**src/rtl/snake_pkg.sv**
```systemverilog
// Shared types and timing defaults for the snake game blocks.
// Defaults assume the 100 MHz system clock.
`timescale 1ns/1ps
package snake_pkg;

    typedef enum logic [1:0] {
        IDLE  = 2'd0,
        EAT   = 2'd1,
        CRASH = 2'd2
    } state_e;

    localparam int unsigned CLK_HZ = 100_000_000;

    function automatic int unsigned ms_to_cycles(input int unsigned ms);
        return (CLK_HZ / 1000) * ms;
    endfunction

    localparam int unsigned EAT_CYCLES_DEF   = ms_to_cycles(200);
    localparam int unsigned CRASH_CYCLES_DEF = ms_to_cycles(800);
    localparam int unsigned DEB_CYCLES_DEF   = ms_to_cycles(10);
    localparam int unsigned CNT_W_DEF        = 27;

endpackage

```
**src/rtl/btn_debounce.sv**
```systemverilog
// Synchronises and debounces a raw push button, producing a clean level
// and a one-cycle pulse on each debounced rising edge.
`timescale 1ns/1ps
module btn_debounce
    import snake_pkg::*;
#(
    parameter int unsigned DEB_CYCLES = DEB_CYCLES_DEF
) (
    input  logic clk,
    input  logic rst_n,
    input  logic btn_i,
    output logic level_o,
    output logic rise_pulse_o
);

    localparam int unsigned DW = (DEB_CYCLES > 1) ? $clog2(DEB_CYCLES) : 1;
    localparam logic [DW-1:0] LAST = DW'(DEB_CYCLES - 1);

    logic          sync1_q, sync2_q;
    logic          level_q, level_d;
    logic          pulse_q, pulse_d;
    logic [DW-1:0] cnt_q, cnt_d;

    // Run length of disagreement; any sample matching the level restarts it.
    always_comb begin
        cnt_d   = '0;
        level_d = level_q;
        pulse_d = 1'b0;
        if (sync2_q != level_q) begin
            if (cnt_q == LAST) begin
                level_d = sync2_q;
                pulse_d = sync2_q;
            end else begin
                cnt_d = cnt_q + 1'b1;
            end
        end
    end

    always_ff @(posedge clk or negedge rst_n) begin
        if (!rst_n) begin
            sync1_q <= 1'b0;
            sync2_q <= 1'b0;
            level_q <= 1'b0;
            pulse_q <= 1'b0;
            cnt_q   <= '0;
        end else begin
            sync1_q <= btn_i;
            sync2_q <= sync1_q;
            level_q <= level_d;
            pulse_q <= pulse_d;
            cnt_q   <= cnt_d;
        end
    end

    assign level_o      = level_q;
    assign rise_pulse_o = pulse_q;

endmodule

```
**src/rtl/beep_trigger.sv**
```systemverilog
// Turns one-cycle eat/crash game events into the active-low hold level for
// the music player, with a debounced mute toggle; crash preempts eat.
`timescale 1ns/1ps
module beep_trigger
    import snake_pkg::*;
#(
    parameter int unsigned EAT_CYCLES   = EAT_CYCLES_DEF,
    parameter int unsigned CRASH_CYCLES = CRASH_CYCLES_DEF,
    parameter int unsigned DEB_CYCLES   = DEB_CYCLES_DEF,
    parameter int unsigned CNT_W        = CNT_W_DEF
) (
    input  logic clk,
    input  logic rst_n,
    input  logic eat_evt,
    input  logic crash_evt,
    input  logic mute_btn,
    output logic key_n,
    output logic muted,
    output logic busy
);

    localparam logic [CNT_W-1:0] EAT_LOAD   = CNT_W'(EAT_CYCLES - 1);
    localparam logic [CNT_W-1:0] CRASH_LOAD = CNT_W'(CRASH_CYCLES - 1);

    state_e             state_q, state_d;
    logic [CNT_W-1:0]   cnt_q, cnt_d;
    logic               key_n_q, key_n_d;
    logic               busy_q, busy_d;
    logic               muted_q, muted_d;
    logic               deb_level, deb_rise;

    btn_debounce #(
        .DEB_CYCLES(DEB_CYCLES)
    ) u_mute_deb (
        .clk         (clk),
        .rst_n       (rst_n),
        .btn_i       (mute_btn),
        .level_o     (deb_level),
        .rise_pulse_o(deb_rise)
    );

    always_comb begin
        state_d = state_q;
        cnt_d   = cnt_q;
        case (state_q)
            IDLE: begin
                if (crash_evt) begin
                    state_d = CRASH;
                    cnt_d   = CRASH_LOAD;
                end else if (eat_evt) begin
                    state_d = EAT;
                    cnt_d   = EAT_LOAD;
                end
            end
            EAT: begin
                if (crash_evt) begin
                    state_d = CRASH;
                    cnt_d   = CRASH_LOAD;
                end else if (eat_evt) begin
                    cnt_d = EAT_LOAD;
                end else if (cnt_q == '0) begin
                    state_d = IDLE;
                end else begin
                    cnt_d = cnt_q - 1'b1;
                end
            end
            CRASH: begin
                if (crash_evt) begin
                    cnt_d = CRASH_LOAD;
                end else if (cnt_q == '0) begin
                    state_d = IDLE;
                end else begin
                    cnt_d = cnt_q - 1'b1;
                end
            end
            default: begin
                state_d = IDLE;
                cnt_d   = '0;
            end
        endcase

        // The rise pulse is only ever high while the debounced level is high.
        muted_d = muted_q ^ (deb_rise & deb_level);
        busy_d  = (state_d != IDLE);
        key_n_d = !busy_d || muted_d;
    end

    always_ff @(posedge clk or negedge rst_n) begin
        if (!rst_n) begin
            state_q <= IDLE;
            cnt_q   <= '0;
            key_n_q <= 1'b1;
            busy_q  <= 1'b0;
            muted_q <= 1'b0;
        end else begin
            state_q <= state_d;
            cnt_q   <= cnt_d;
            key_n_q <= key_n_d;
            busy_q  <= busy_d;
            muted_q <= muted_d;
        end
    end

    assign key_n = key_n_q;
    assign busy  = busy_q;
    assign muted = muted_q;

endmodule

```
**config.mk**
```make
export PLATFORM = ihp-sg13g2
export DESIGN_NAME = beep_trigger
export DESIGN_NICKNAME = d
export VERILOG_FILES = /design/src/rtl/snake_pkg.sv /design/src/rtl/btn_debounce.sv /design/src/rtl/beep_trigger.sv
export SDC_FILE = /design/constraint.sdc
export NUM_CORES = 1
export LEC_CHECK = 0
export ABC_AREA = 1
export BUFFER_PORTS_ARGS = -buffer_cell sg13g2_buf_2
export CORE_MARGIN = 24
export CORE_UTILIZATION = 40
export CTS_CLUSTER_DIAMETER = 120
export CTS_CLUSTER_SIZE = 6
export DETAILED_ROUTE_END_ITERATION = 16
export PLACE_DENSITY = 0.62
export SKIP_LAST_GASP = 1
export SLEW_MARGIN = 20
export SYNTH_ARGS = -nofsm -noshare
export SYNTH_HDL_FRONTEND = slang
export SYNTH_SLANG_ARGS = --single-unit
```
**constraint.sdc**
```tcl
create_clock -name clk -period 3.15 [get_ports clk]
set_input_delay 0.4725 -clock clk [delete_from_list [all_inputs] [get_ports clk]]
set_output_delay 0.4725 -clock clk [all_outputs]
set_load 0.05 [all_outputs]
```
==> impl_summary.md, run 1 <==
Route
The detail-routed net length per standard cell is 20.4 um. For this block, the routed nets add up to 8080 um of wire. The total via count after detailed routing is 2344. The first TritonRoute pass finished after 4 iterations. The average vias per placed instance is 5.92. The initial detailed-routing violation count is 64. In the routed design, unresolved DRC markers number 0.

The count of antenna-violating nets left after detailed routing is 0.

Clock tree
The insertion delay to the later sink of the worst-skew pair is 0.24 ns. The CTS tree is built. In this run, post-CTS repair resized a total of 0 instances. The clock root buffer master is buf_4. The clock transition at the register clock pins on the worst setup and hold paths after CTS is 0.05 ns. The count of buffers added by post-CTS timing repair for setup is 0. The clock net sink count is 56. After clock tree synthesis, the flow added hold-fix buffers numbering 0. The H-tree generated during clock tree synthesis spans 3 levels. Counting the buffers created by CTS gives 9. The clock passes through at most 2 buffers.

Timing
The post-route setup TNS is 0 ns. For the pin with the worst max-slew slack, the measured transition is 0.344 ns. The count of endpoints failing hold in the final timing report came to 0. Setup repair after global routing left no endpoint under its margin. Setup slack on the critical path of the routed design comes to 0.775 ns.

The post-route clock period utilization is 75.4%. The max-fanout violation count is 0. The worst slew slack as a fraction of its limit is 86.3%. Timing would allow up to 421 MHz. The number of pins exceeding their max-slew limit in the final report was 0. For the finished layout, the period the worst path requires is 2.38 ns. For the final database, setup skew stands at 0.00789 ns. The final-report setup violation count is 0.

Yosys
The share of synthesized area in the top cell type comes to 51.6%. Averaged over all synthesized cells, the footprint is 14.5 um2. The most used flip-flop cell after synthesis is dfrbpq_1.

The number of distinct standard cells referenced by the synthesized netlist is 26. The net count after synthesis is 371. After technology mapping, the gate count stands at 366.

In the synthesized netlist, the cells that appear most often are nor2_1 (66), dfrbpq_1 (56), inv_1 (50), nand2_1 (49), a21oi_1 (34). The cell area after synthesis is 5320 um2. The number of warnings issued by yosys is 1. The biggest area contributor in the post-synthesis netlist is dfrbpq_1. The number of register bits inferred by synthesis is 56.

The library cell with the highest instance count after synthesis is nor2_1. Sorting the synthesized cells by area gives the leading types as dfrbpq_1 (52%), nor2_1 (9.0%), nand2_1 (6.7%). The sequential element share of the synthesized area is 51.6%.

Floorplanning
In this run the core area contains 29 standard-cell rows. The horizontal die dimension is 163 um. In this run the standard cell core region covers 12600 um2. The vertical extent of the die is 163 um. 8 I/O pins were placed. Tap insertion was completed with 0 tapcells. The die area is 26700 um2.

The initial cell density of the core is 42.1%.

Setup path
The worst path required time is 3.28 ns. In this design, the largest share of critical-path delay is due to simple AND/OR/NAND/NOR gates. The worst setup path is of the reg2reg kind. Traced cell by cell, the critical path runs through nor3_2 > nand3_1 > nor3_2 > nand4_1 > nor3_2 > nand4_1 > buf_1 > nand2_1 > a21oi_1 > nor2_1 > nor2_1. The most numerous cell type found on the critical path is nor3_2. The nature of the critical path startpoint is a flip-flop. The signal arrival time at the worst endpoint is 2.51 ns. The critical path buffer and inverter count is 1. The largest fanout on the critical path is 8. The peak per-stage delay on the critical path is 0.35 ns.

The cell at the slowest stage of the critical path is nand4_1. The kind of end point of the critical path is a flip-flop.

Cells and area
The share of the core filled with cells in the final layout is 44.3%. The post-layout net count is 403. The post-route netlist has 6.57% of its cells at a drive strength greater than 1. The area growth from synthesis to layout is 5.29%. The diode insertion count for antenna repair is 0. Excluding fillers, the count of instances in the completed layout stands at 396.

Run status
The run finished with clean final reports.

Power
The total power per unit cell area is 217 nW/um2. In this run the static leakage power is 457 nW. IR analysis of the VDD net gives a maximum drop of 1820 uV.

GRT
The maximum number of pins on one net before global-route repair is 9. The overall overflow remaining after global route is 0. The number of global-route vias before repair is 2444.

The overall fraction of global-route tracks in use is 4.51%. The initial antenna violation count is 0. The first global-routing pass estimated 14100 um of wire.

Run
The tool flagged a number of max-cap violations equal to 0.

Placed design
The cell count after placement is 387. Before CTS, the worst setup slack after placement is 0.806 ns. The count of buffers from port buffering is 7. The weighted congestion at the end of routability-driven global placement is 0.471. The wire-length estimate of the detail-placed layout is 6130 um.

Min path
The path class of the tightest hold or removal check is reg2reg.
## cells in the final DEF (no fill, tap or decap), drive strengths merged
cell type / n
a21oi: 34
a22oi: 1
and2: 1
and3: 1
and4: 1
buf: 34
dfrbpq: 56
inv: 51
nand2: 50
nand2b: 7
nand3: 7
nand4: 5
nor2: 67
nor2b: 5
nor3: 27
nor4: 2
o21ai: 30
or2: 2
xnor2: 14
xor2: 1
## power breakdown
part | switching [mW] | total, mW | internal, mW
Clock | 0.144 | 0.250 | 0.105
Sequential | 0.00361 | 0.934 | 0.930
Combinational | 0.0234 | 0.0335 | 0.0101
Total | 0.171 | 1.22 | 1.05
## through the flow
step           hold WS, ns  instance area (um2)  power [mW]
2_1_floorplan        0.184                 5320       0.962
3_3_place_gp         0.189                 5470       0.979
3_5_place_dp         0.189                 5470       0.980
4_1_cts              0.202                 5600        1.23
5_1_grt              0.206                 5600        1.25
6_report             0.200                 5600        1.22
## cells by family (layout without fill, tap and decap cells)
kind of cell | Yosys count | count (layout) | synth area share (%)
AOI/OAI and AO/OA | 65 | 65 | 11.1
xor gates and xnor gates | 15 | 15 | 4.10
buffers and inverters | 55 | 85 | 6.08
DFF | 56 | 56 | 51.6
and+or+nand+nor | 175 | 175 | 27.1
## layout make-up
class	count	area [um2]
clock buffer	9	131
inverter	51	279
sequential	56	2740
fill	783	7030
timing repair buffer	25	194
multi-input combinational	255	2250
## routing by layer
metal / vias to the layer above / track usage [%] / wire length, um
Metal1: 1284 / - / -
Metal2: 1043 / 10.9 / 4210
Metal3: 17 / 7.51 / 3750
Metal4: 0 / 0 / 119
Metal5: - / 0 / 0
## state kept, by name, indices dropped and copies added, names as in the netlist
signal,flops
u_mute_deb.level_o,1
cnt_q,27
muted,1
key_n,1
u_mute_deb.cnt_q,20
busy,1
u_mute_deb.sync1_q,1
u_mute_deb.rise_pulse_o,1
state_q,2
u_mute_deb.sync2_q,1
## worst paths after layout
path / depth (start not counted) / from / slack (ns) / to
hold / removal: 0 / u_mute_deb.sync1_q / 0.20 / u_mute_deb.sync2_q
setup reg to reg: 11 / cnt_q[1] / 0.77 / cnt_q[1]
setup / recovery: 11 / cnt_q[1] / 0.77 / cnt_q[1]
max in group asynchronous: 4 / rst_n / 1.94 / cnt_q[0]
min in group asynchronous: 1 / rst_n / 0.46 / u_mute_deb.cnt_q[14]
hold reg to reg: 0 / u_mute_deb.sync1_q / 0.20 / u_mute_deb.sync2_q
(Power assumes the default switching activity.)
==> inputs of run 2 (changes only) <==
- PLACE_DENSITY: 0.62 -> 0.64
- clock period: 3.15 -> 2 ns (I/O delays scaled with it)
==> run 2 against run 1 <==
Cell count up 2.8%. Non-clock buffer count up 11. Fmax up 36%. Sequential share of layout area down 0.83 points. Via count up 2.2%. Final area up 1.7%. Global-route usage down 0.16 points. Clock power up 58%. Combinational power up 62%. First-iteration DRC count up 47%. Worst hold slack worse by 0.052 ns. Sequential cell count unchanged.
==> impl_summary.md, run 2 (synthesis gave the netlist of run 1 again) <==
Setup path
The peak per-stage delay on the critical path was 0.20 ns (was 0.35 ns). The nature of the critical path startpoint is a flip-flop (unchanged). The worst reg-to-reg setup slack was 0.26 ns (was 0.77 ns). The signal arrival time at the worst endpoint is 1.85 ns (was 2.51 ns). Ordered cell list for the critical path: nand2_1 > nor3_2 > nand4_1 > nor3_1 > nand3_1 > nor3_1 > nand3_1 > nor2_1 > and2_1 > nor2_1 > nor3_1 (was nor3_2 > nand3_1 > nor3_2 > nand4_1 > nor3_2 > nand4_1 > buf_1 > nand2_1 > a21oi_1 > nor2_1 > nor2_1).

The count of cells along the worst register-to-register path is 11 (unchanged). The cell at the slowest stage of the critical path is dfrbpq_1 (was nand4_1). The worst path required time came to 2.10 ns (was 3.28 ns). The kind of end point of the critical path is a flip-flop (unchanged).

The class of the most critical setup path is reg2reg (unchanged). The cell repeated most along the worst path is nor3_1 (was nor3_2). The startpoint of the most critical register-to-register path is u_mute_deb.cnt_q[0] (was cnt_q[1]). The largest fanout on the critical path is 4 (was 8). The endpoint of the lowest-slack register-to-register path is u_mute_deb.cnt_q[17] (was cnt_q[1]).

Cells and area
The register containing the most flip-flops in the final layout is cnt_q (unchanged). The leading cell type in the layout, fill and taps excluded is nor2_1 (unchanged). The non-filler instance count after layout is 407 (was 396). The area growth from synthesis to layout is 7.10% (was 5.29%). Leading cell types in the layout, fill and taps excluded: nor2_1 (66), dfrbpq_1 (56), inv_1 (50) (unchanged).

The proportion of layout cells with a drive suffix above 1 was 7.13% (was 6.57%). The diode insertion count for antenna repair is 0 (unchanged). The post-layout net count was 414 (was 403).

Largest regs: cnt_q (27), u_mute_deb.cnt_q (20), state_q (2) (unchanged). The share of the core filled with cells in the final layout is 45.1% (was 44.3%). The flip-flop count of the largest register after layout came to 27 (unchanged).

Clock tree
The H-tree depth came to 3 (unchanged). The number of buffers inserted for hold repair after clock tree synthesis is 0 (unchanged). The clock root buffer master is buf_4 (unchanged). The insertion delay to the later sink of the worst-skew pair came to 0.24 ns (about the same). The CTS tree is built (unchanged). The deepest clock path buffer count is 2 (unchanged). The TritonCTS buffer count is 9 (unchanged).

The clock net sink count is 56 (unchanged). The clock transition at the register clock pins on the worst setup and hold paths after CTS is 0.05 ns (about the same).

Min path
The endpoint of the worst hold-timing path is u_mute_deb.sync1_q (was u_mute_deb.sync2_q). The hold path depth is 1 (was 0). The startpoint of the most critical hold path was mute_btn (was u_mute_deb.sync1_q). The path type of the worst min-delay path is in2reg (was reg2reg).

Placed design
The setup slack at placement is 0.186 ns (was 0.806 ns). The total half-perimeter wirelength after legalization and detailed placement is 6090 um (was 6130 um). The cell count after placement was 396 (was 387). The weighted congestion at the end of routability-driven global placement is 0.471 (unchanged). The count of buffers from port buffering is 7 (unchanged).

Timing
The setup clock skew after layout came to 0.00372 ns (was 0.00789 ns). The tightest hold margin was 0.148 ns (was 0.200 ns). The max-fanout violation count is 0 (unchanged). The post-route clock period utilization is 87.1% (was 75.4%).

The final-report setup violation count is 0 (unchanged). The final period demand of the worst path is 1.74 ns (was 2.38 ns). The slew at the pin closest to its max-slew limit is 0.381 ns (was 0.344 ns). The worst path setup slack after routing came to 0.258 ns (was 0.775 ns).

The post-route setup TNS is 0 ns (unchanged). The count of endpoints failing hold in the final timing report was 0 (unchanged). The worst slew slack as a fraction of its limit came to 84.8% (was 86.3%). The number of pins exceeding their max-slew limit in the final report is 0 (unchanged). Setup repair after global routing missed its margin: no (unchanged). The top achievable clock speed was 574 MHz (was 421 MHz).

GRT
The overall fraction of global-route tracks in use came to 4.35% (was 4.51%). The overall overflow remaining after global route is 0 (unchanged). The initial antenna violation count was 0 (unchanged). The Metal4 usage came to 0% (unchanged).

The Metal3 track demand over resource in global routing came to 7.51% (unchanged). The peak-usage layer in the global routing report is Metal2 (unchanged). The global-route wire length before repair is 13600 um (was 14100 um). The maximum number of pins on one net before global-route repair was 9 (unchanged). The Metal2 layer usage reported by global route is 10.2% (was 10.9%). The number of global-route vias before repair is 2453 (was 2444).

Route
The total length of routed Metal4 wires is 103 um (was 119 um). The length of routed Metal3 wiring came to 3720 um (was 3750 um). The initial detailed-routing violation count was 94 (was 64). The Metal2 wire length is 4200 um (was 4210 um). The number of DRC violations after detailed routing was 0 (unchanged). The number of iterations in the first detailed-routing pass was 5 (was 4). The total via count after detailed routing is 2395 (was 2344).

The count of antenna-violating nets left after detailed routing is 0 (unchanged). The detail-routed net length per standard cell is 19.7 um (was 20.4 um). The average vias per placed instance is 5.88 (was 5.92).

The routed wire length is 8020 um (was 8080 um).

Floorplanning
The number of top-level pins came to 8 (unchanged). The number of placement rows is 29 (unchanged). The initial cell density of the core came to 42.1% (unchanged). The die area was 26700 um2 (unchanged). The vertical extent of the die came to 163 um (unchanged).

The area of the core is 12600 um2 (unchanged). The number of well taps came to 0 (unchanged). The horizontal die dimension is 163 um (unchanged).

Run status
Outcome: completed (unchanged).

Power
The net switching power of the design is 0.272 mW (was 0.171 mW). The register share of total power is 76.6% (was 76.7%). The worst vdd rail ir drop is 3350 uV (was 1820 uV). The switching part of the total power is 14.2% (was 14.0%). The leakage component of the power is 455 nW (was 457 nW). The share of power burned in the clock network is 20.6% (was 20.5%). The combinational share of power was 2.8% (about the same). The internal cell power is 1.65 mW (was 1.05 mW). The total power per unit cell area is 337 nW/um2 (was 217 nW/um2).

Run
The number of max-capacitance violations reported is 0 (unchanged).
[run 2: changes by cell type in the layout (fill, tap and decap cells not counted), sizes merged]
cell | previous run | this run
buf | 34 | 45
[run 2: critical path, delay by kind of cell (launching register included)]
family        cells  cell delay, ns
simple gates     11            1.40
flops             1            0.20
[run 2: how the worst max path moves through the flow]
| stage | from | end |
|---|---|---|
| floorplan | cnt_q[1] | cnt_q[5] |
| global placement | u_mute_deb.cnt_q[0] | u_mute_deb.cnt_q[19] |
| detailed placement | u_mute_deb.cnt_q[0] | u_mute_deb.cnt_q[19] |
| CTS | u_mute_deb.cnt_q[0] | u_mute_deb.cnt_q[19] |
| global route | u_mute_deb.cnt_q[0] | u_mute_deb.cnt_q[19] |
| finish | u_mute_deb.cnt_q[0] | u_mute_deb.cnt_q[17] |
[run 2: routing by layer]
metal   vias to the layer above  share of wire (%)
Metal1                     1305                  -
Metal2                     1061                 52
Metal3                       29                 46
Metal4                        0                1.3
Metal5                        -                  0
[run 2: metrics by stage]
step                      cell area, um2  total power [mW]
after floorplan                     5320              1.51
final                               5690              1.92
after global placement              5540              1.54
after detailed placement            5540              1.55
after global routing                5690              1.98
after CTS                           5670              1.93
[run 2: power groups by stage]
| stage | clock [mW] | combinational, mW | sequential, mW |
|---|---|---|---|
| floorplan | 0 | 0.0246 | 1.49 |
| global placement | 0 | 0.0544 | 1.49 |
| detailed placement | 0 | 0.0552 | 1.49 |
| CTS | 0.410 | 0.0552 | 1.47 |
| global route | 0.447 | 0.0624 | 1.47 |
| finish | 0.395 | 0.0542 | 1.47 |
[run 2: cell type report]
type	count	area (um2)
fill	763	6930
sequential	56	2740
multi-input combinational	255	2260
timing repair buffer	36	283
inverter	51	279
clock buffer	9	131
[run 2: what timing repair did]
action / 4_1_cts / 5_1_grt
setup buffers: 0 / 2
endpoints found under the setup margin: 0 / 3
resized for setup: 0 / 1
==> inputs of run 3 (changes only) <==
- SYNTH_HIERARCHICAL: not set -> 1
==> run 3 against run 2 <==
Cell count rose by 3.2%. Highest routed layer unchanged. Via count up 3.5%. Fmax up 1.5%. Utilization fell by 1.3 points. Combinational power rose by 5.9%. Synthesized area up 3.1%. Clock-buffer cell count did not move. Synthesized cell count grew 5.2%. Sequential power about the same. Die area is 2.2% higher.
==> impl_summary.md, run 3 <==
Setup path
The peak per-stage delay on the critical path is 0.25 ns (was 0.20 ns). Ordered cell list for the critical path: inv_8 > nor3_2 > nand4_1 > nor3_2 > nand3_1 > nor3_2 > nand3_1 > nor3_2 > and2_1 > nor2_1 > nor2_2 (was nand2_1 > nor3_2 > nand4_1 > nor3_1 > nand3_1 > nor3_1 > nand3_1 > nor2_1 > and2_1 > nor2_1 > nor3_1). The cell at the slowest stage of the critical path is dfrbpq_1 (unchanged). The cell repeated most along the worst path is nor3_2 (was nor3_1). The critical path buffer and inverter count is 1 (was 0). The origin of the worst setup path was u_mute_deb/cnt_q[2] (was u_mute_deb.cnt_q[0]). The worst path required time was 2.12 ns (was 2.10 ns).

The nature of the critical path startpoint is a flip-flop (unchanged). The kind of end point of the critical path is a flip-flop (unchanged). The top cell family by delay on the critical path was simple AND/OR/NAND/NOR gates (unchanged).

The class of the most critical setup path is reg2reg (unchanged). The startpoint of the most critical register-to-register path is u_mute_deb/cnt_q[2] (was u_mute_deb.cnt_q[0]). The signal arrival time at the worst endpoint came to 1.84 ns (was 1.85 ns). The largest fanout on the critical path is 5 (was 4).

Timing
The count of endpoints failing hold in the final timing report came to 0 (unchanged). The worst slew slack as a fraction of its limit is 87.3% (was 84.8%). The post-route setup TNS is 0 ns (unchanged). The number of pins exceeding their max-slew limit in the final report was 0 (unchanged). The final-report setup violation count was 0 (unchanged). The setup clock skew after layout is 0.0114 ns (was 0.00372 ns).

The final period demand of the worst path is 1.72 ns (was 1.74 ns). Setup repair after global routing missed its margin: no (unchanged). The slew at the pin closest to its max-slew limit is 0.318 ns (was 0.381 ns). The max-fanout violation count is 0 (unchanged). The worst path setup slack after routing is 0.284 ns (was 0.258 ns). The top achievable clock speed is 583 MHz (was 574 MHz). The post-route clock period utilization is 85.8% (was 87.1%).

Power
The leakage component of the power was 483 nW (was 455 nW). The total power per unit cell area came to 334 nW/um2 (was 337 nW/um2). The worst vdd rail ir drop is 11200 uV (was 3350 uV).

Placed design
The total half-perimeter wirelength after legalization and detailed placement is 6150 um (was 6090 um). The setup slack at placement is 0.253 ns (was 0.186 ns). The count of buffers from port buffering was 7 (unchanged). The weighted congestion at the end of routability-driven global placement was 0.450 (was 0.471).

Route
The routed wire length came to 8220 um (was 8020 um). The number of iterations in the first detailed-routing pass is 4 (was 5). The length of routed Metal3 wiring came to 3710 um (was 3720 um). The total via count after detailed routing came to 2479 (was 2395). The total length of routed Metal4 wires came to 116 um (was 103 um). The Metal2 wire length was 4400 um (was 4200 um).

The average vias per placed instance is 5.90 (was 5.88). The count of antenna-violating nets left after detailed routing came to 0 (unchanged). The initial detailed-routing violation count is 113 (was 94). The number of DRC violations after detailed routing is 0 (unchanged). The detail-routed net length per standard cell is 19.6 um (was 19.7 um).

Min path
The path type of the worst min-delay path is in2reg (unchanged). The startpoint of the most critical hold path is mute_btn (unchanged).

Cells and area
The diode insertion count for antenna repair is 0 (unchanged). The fill cell total of the finished layout is 828 (was 763). Leading cell types in the layout, fill and taps excluded: nand2_1 (105), dfrbpq_1 (56), inv_1 (46) (was nor2_1 (66), dfrbpq_1 (56), inv_1 (50)). The area growth from synthesis to layout is 5.70% (was 7.10%). The leading cell type in the layout, fill and taps excluded was nand2_1 (was nor2_1). The proportion of layout cells with a drive suffix above 1 is 8.81% (was 7.13%). The register containing the most flip-flops in the final layout is cnt_q (unchanged). Largest regs: cnt_q (27), u_mute_deb/cnt_q (20), state_q (2) (was cnt_q (27), u_mute_deb.cnt_q (20), state_q (2)). The flip-flop count of the largest register after layout is 27 (unchanged). The post-layout net count was 427 (was 414).

Floorplanning
The vertical extent of the die is 165 um (was 163 um). The area of the core came to 13200 um2 (was 12600 um2). The number of top-level pins came to 8 (unchanged). The horizontal die dimension is 165 um (was 163 um). The die area came to 27200 um2 (was 26700 um2).

The number of placement rows is 30 (was 29). The number of well taps is 0 (unchanged). The initial cell density of the core is 41.4% (was 42.1%).

Clock tree
The deepest clock path buffer count was 2 (unchanged). The CTS tree is built (unchanged). The H-tree depth was 3 (unchanged).

The clock root buffer master was buf_4 (unchanged). The clock net sink count is 56 (unchanged). The TritonCTS buffer count is 9 (unchanged). The clock transition at the register clock pins on the worst setup and hold paths after CTS is 0.05 ns (about the same). The number of gates given a new drive strength after cts is 0 (unchanged). The insertion delay to the later sink of the worst-skew pair is 0.24 ns (about the same).

GRT
The global-route wire length before repair is 14400 um (was 13600 um). The maximum number of pins on one net before global-route repair is 9 (unchanged). The overall fraction of global-route tracks in use is 4.53% (was 4.35%). The number of global-route vias before repair was 2539 (was 2453).

The initial antenna violation count is 0 (unchanged). The overall overflow remaining after global route is 0 (unchanged).

Yosys
The net count after synthesis is 390 (was 371). Biggest area contributors in the synthesized netlist: dfrbpq_1 (50%), nand2_1 (14%), nor2_1 (6.0%) (was dfrbpq_1 (52%), nor2_1 (9.0%), nand2_1 (6.7%)). The average size of a mapped cell was 14.2 um2 (was 14.5 um2). The sequential element share of the synthesized area came to 50.1% (was 51.6%). The largest area contributor in the synthesized netlist is dfrbpq_1 (unchanged).

Most instantiated cells after synthesis: nand2_1 (105), dfrbpq_1 (56), inv_1 (46), nor2_1 (45), nor3_1 (20) (was nor2_1 (66), dfrbpq_1 (56), inv_1 (50), nand2_1 (49), a21oi_1 (34)). The cell area after synthesis is 5480 um2 (was 5320 um2). The main flop type after synthesis is dfrbpq_1 (unchanged). The gate count of the mapped netlist is 385 (was 366). The library cell with the highest instance count after synthesis is nand2_1 (was nor2_1). The number of register bits inferred by synthesis was 56 (unchanged). The share of Yosys cell area claimed by the top area cell type came to 50.1% (was 51.6%). The number of distinct standard cells referenced by the synthesized netlist came to 26 (unchanged). The number of warnings issued by yosys was 4 (was 1).

Run
The number of max-capacitance violations reported came to 0 (unchanged).

Run status
Outcome: completed (unchanged).
## run 3: power by group
part	switching (mW)	internal (mW)
Clock	0.238	0.166
Combinational	0.0393	0.0181
Sequential	0.00614	1.46
Total	0.283	1.65
## run 3: final timing paths
| kind | slack [ns] | to | cells after the start |
|---|---|---|---|
| max reg2reg | 0.28 | u_mute_deb/cnt_q[18] | 11 |
| min | 0.15 | u_mute_deb/sync1_q | 1 |
| max | 0.28 | u_mute_deb/cnt_q[18] | 11 |
| max in group asynchronous | 1.17 | cnt_q[17] | 3 |
| min in group asynchronous | 0.27 | u_mute_deb/cnt_q[16] | 1 |
| min reg2reg | 0.21 | u_mute_deb/sync2_q | 0 |
## run 3: logic make-up after synthesis
family | Yosys count | share of synthesized area, %
and+or+nand+nor | 225 | 33.8
DFF | 56 | 50.1
buffers and inverters | 54 | 6.26
AOI/OAI and AO/OA | 37 | 6.42
xor gates and xnor gates | 13 | 3.44
## run 3: per-layer routing
layer | up-vias | global-route usage (%) | part of all wire [%]
Metal1 | 1344 | - | -
Metal3 | 36 | 7.20 | 45
Metal4 | 0 | 0 | 1.4
Metal5 | - | 0 | 0
Metal2 | 1099 | 11.4 | 53
## run 3: repair_timing
| action | CTS | global route |
|---|---|---|
| endpoints found under the setup margin | 0 | 1 |
| hold endpoints to repair | 0 | 0 |
| hold buffers | 0 | 0 |
| setup buffers | 0 | 1 |
## run 3: area by class of cell
class | count | area [um2] | share of cell area (%)
multi-input cells | 275 | 2390 | 41.3
clock buffers | 9 | 131 | 2.26
inverters | 47 | 269 | 4.64
repair buffers | 33 | 256 | 4.42
flip-flops and latches | 56 | 2740 | 47.4
## run 3: metrics by stage
step / utilization [%] / instance area (um2) / power, mW / instances / hold slack [ns]
3_3_place_gp: 42.7 / 5650 / 1.55 / 410 / 0.185
3_5_place_dp: 42.7 / 5650 / 1.55 / 410 / 0.197
5_1_grt: 43.8 / 5790 / 1.99 / 420 / 0.121
6_report: 43.8 / 5790 / 1.93 / 420 / 0.147
4_1_cts: 43.7 / 5780 / 1.95 / 419 / 0.139
2_1_floorplan: - / 5480 / 1.52 / 385 / 0.184
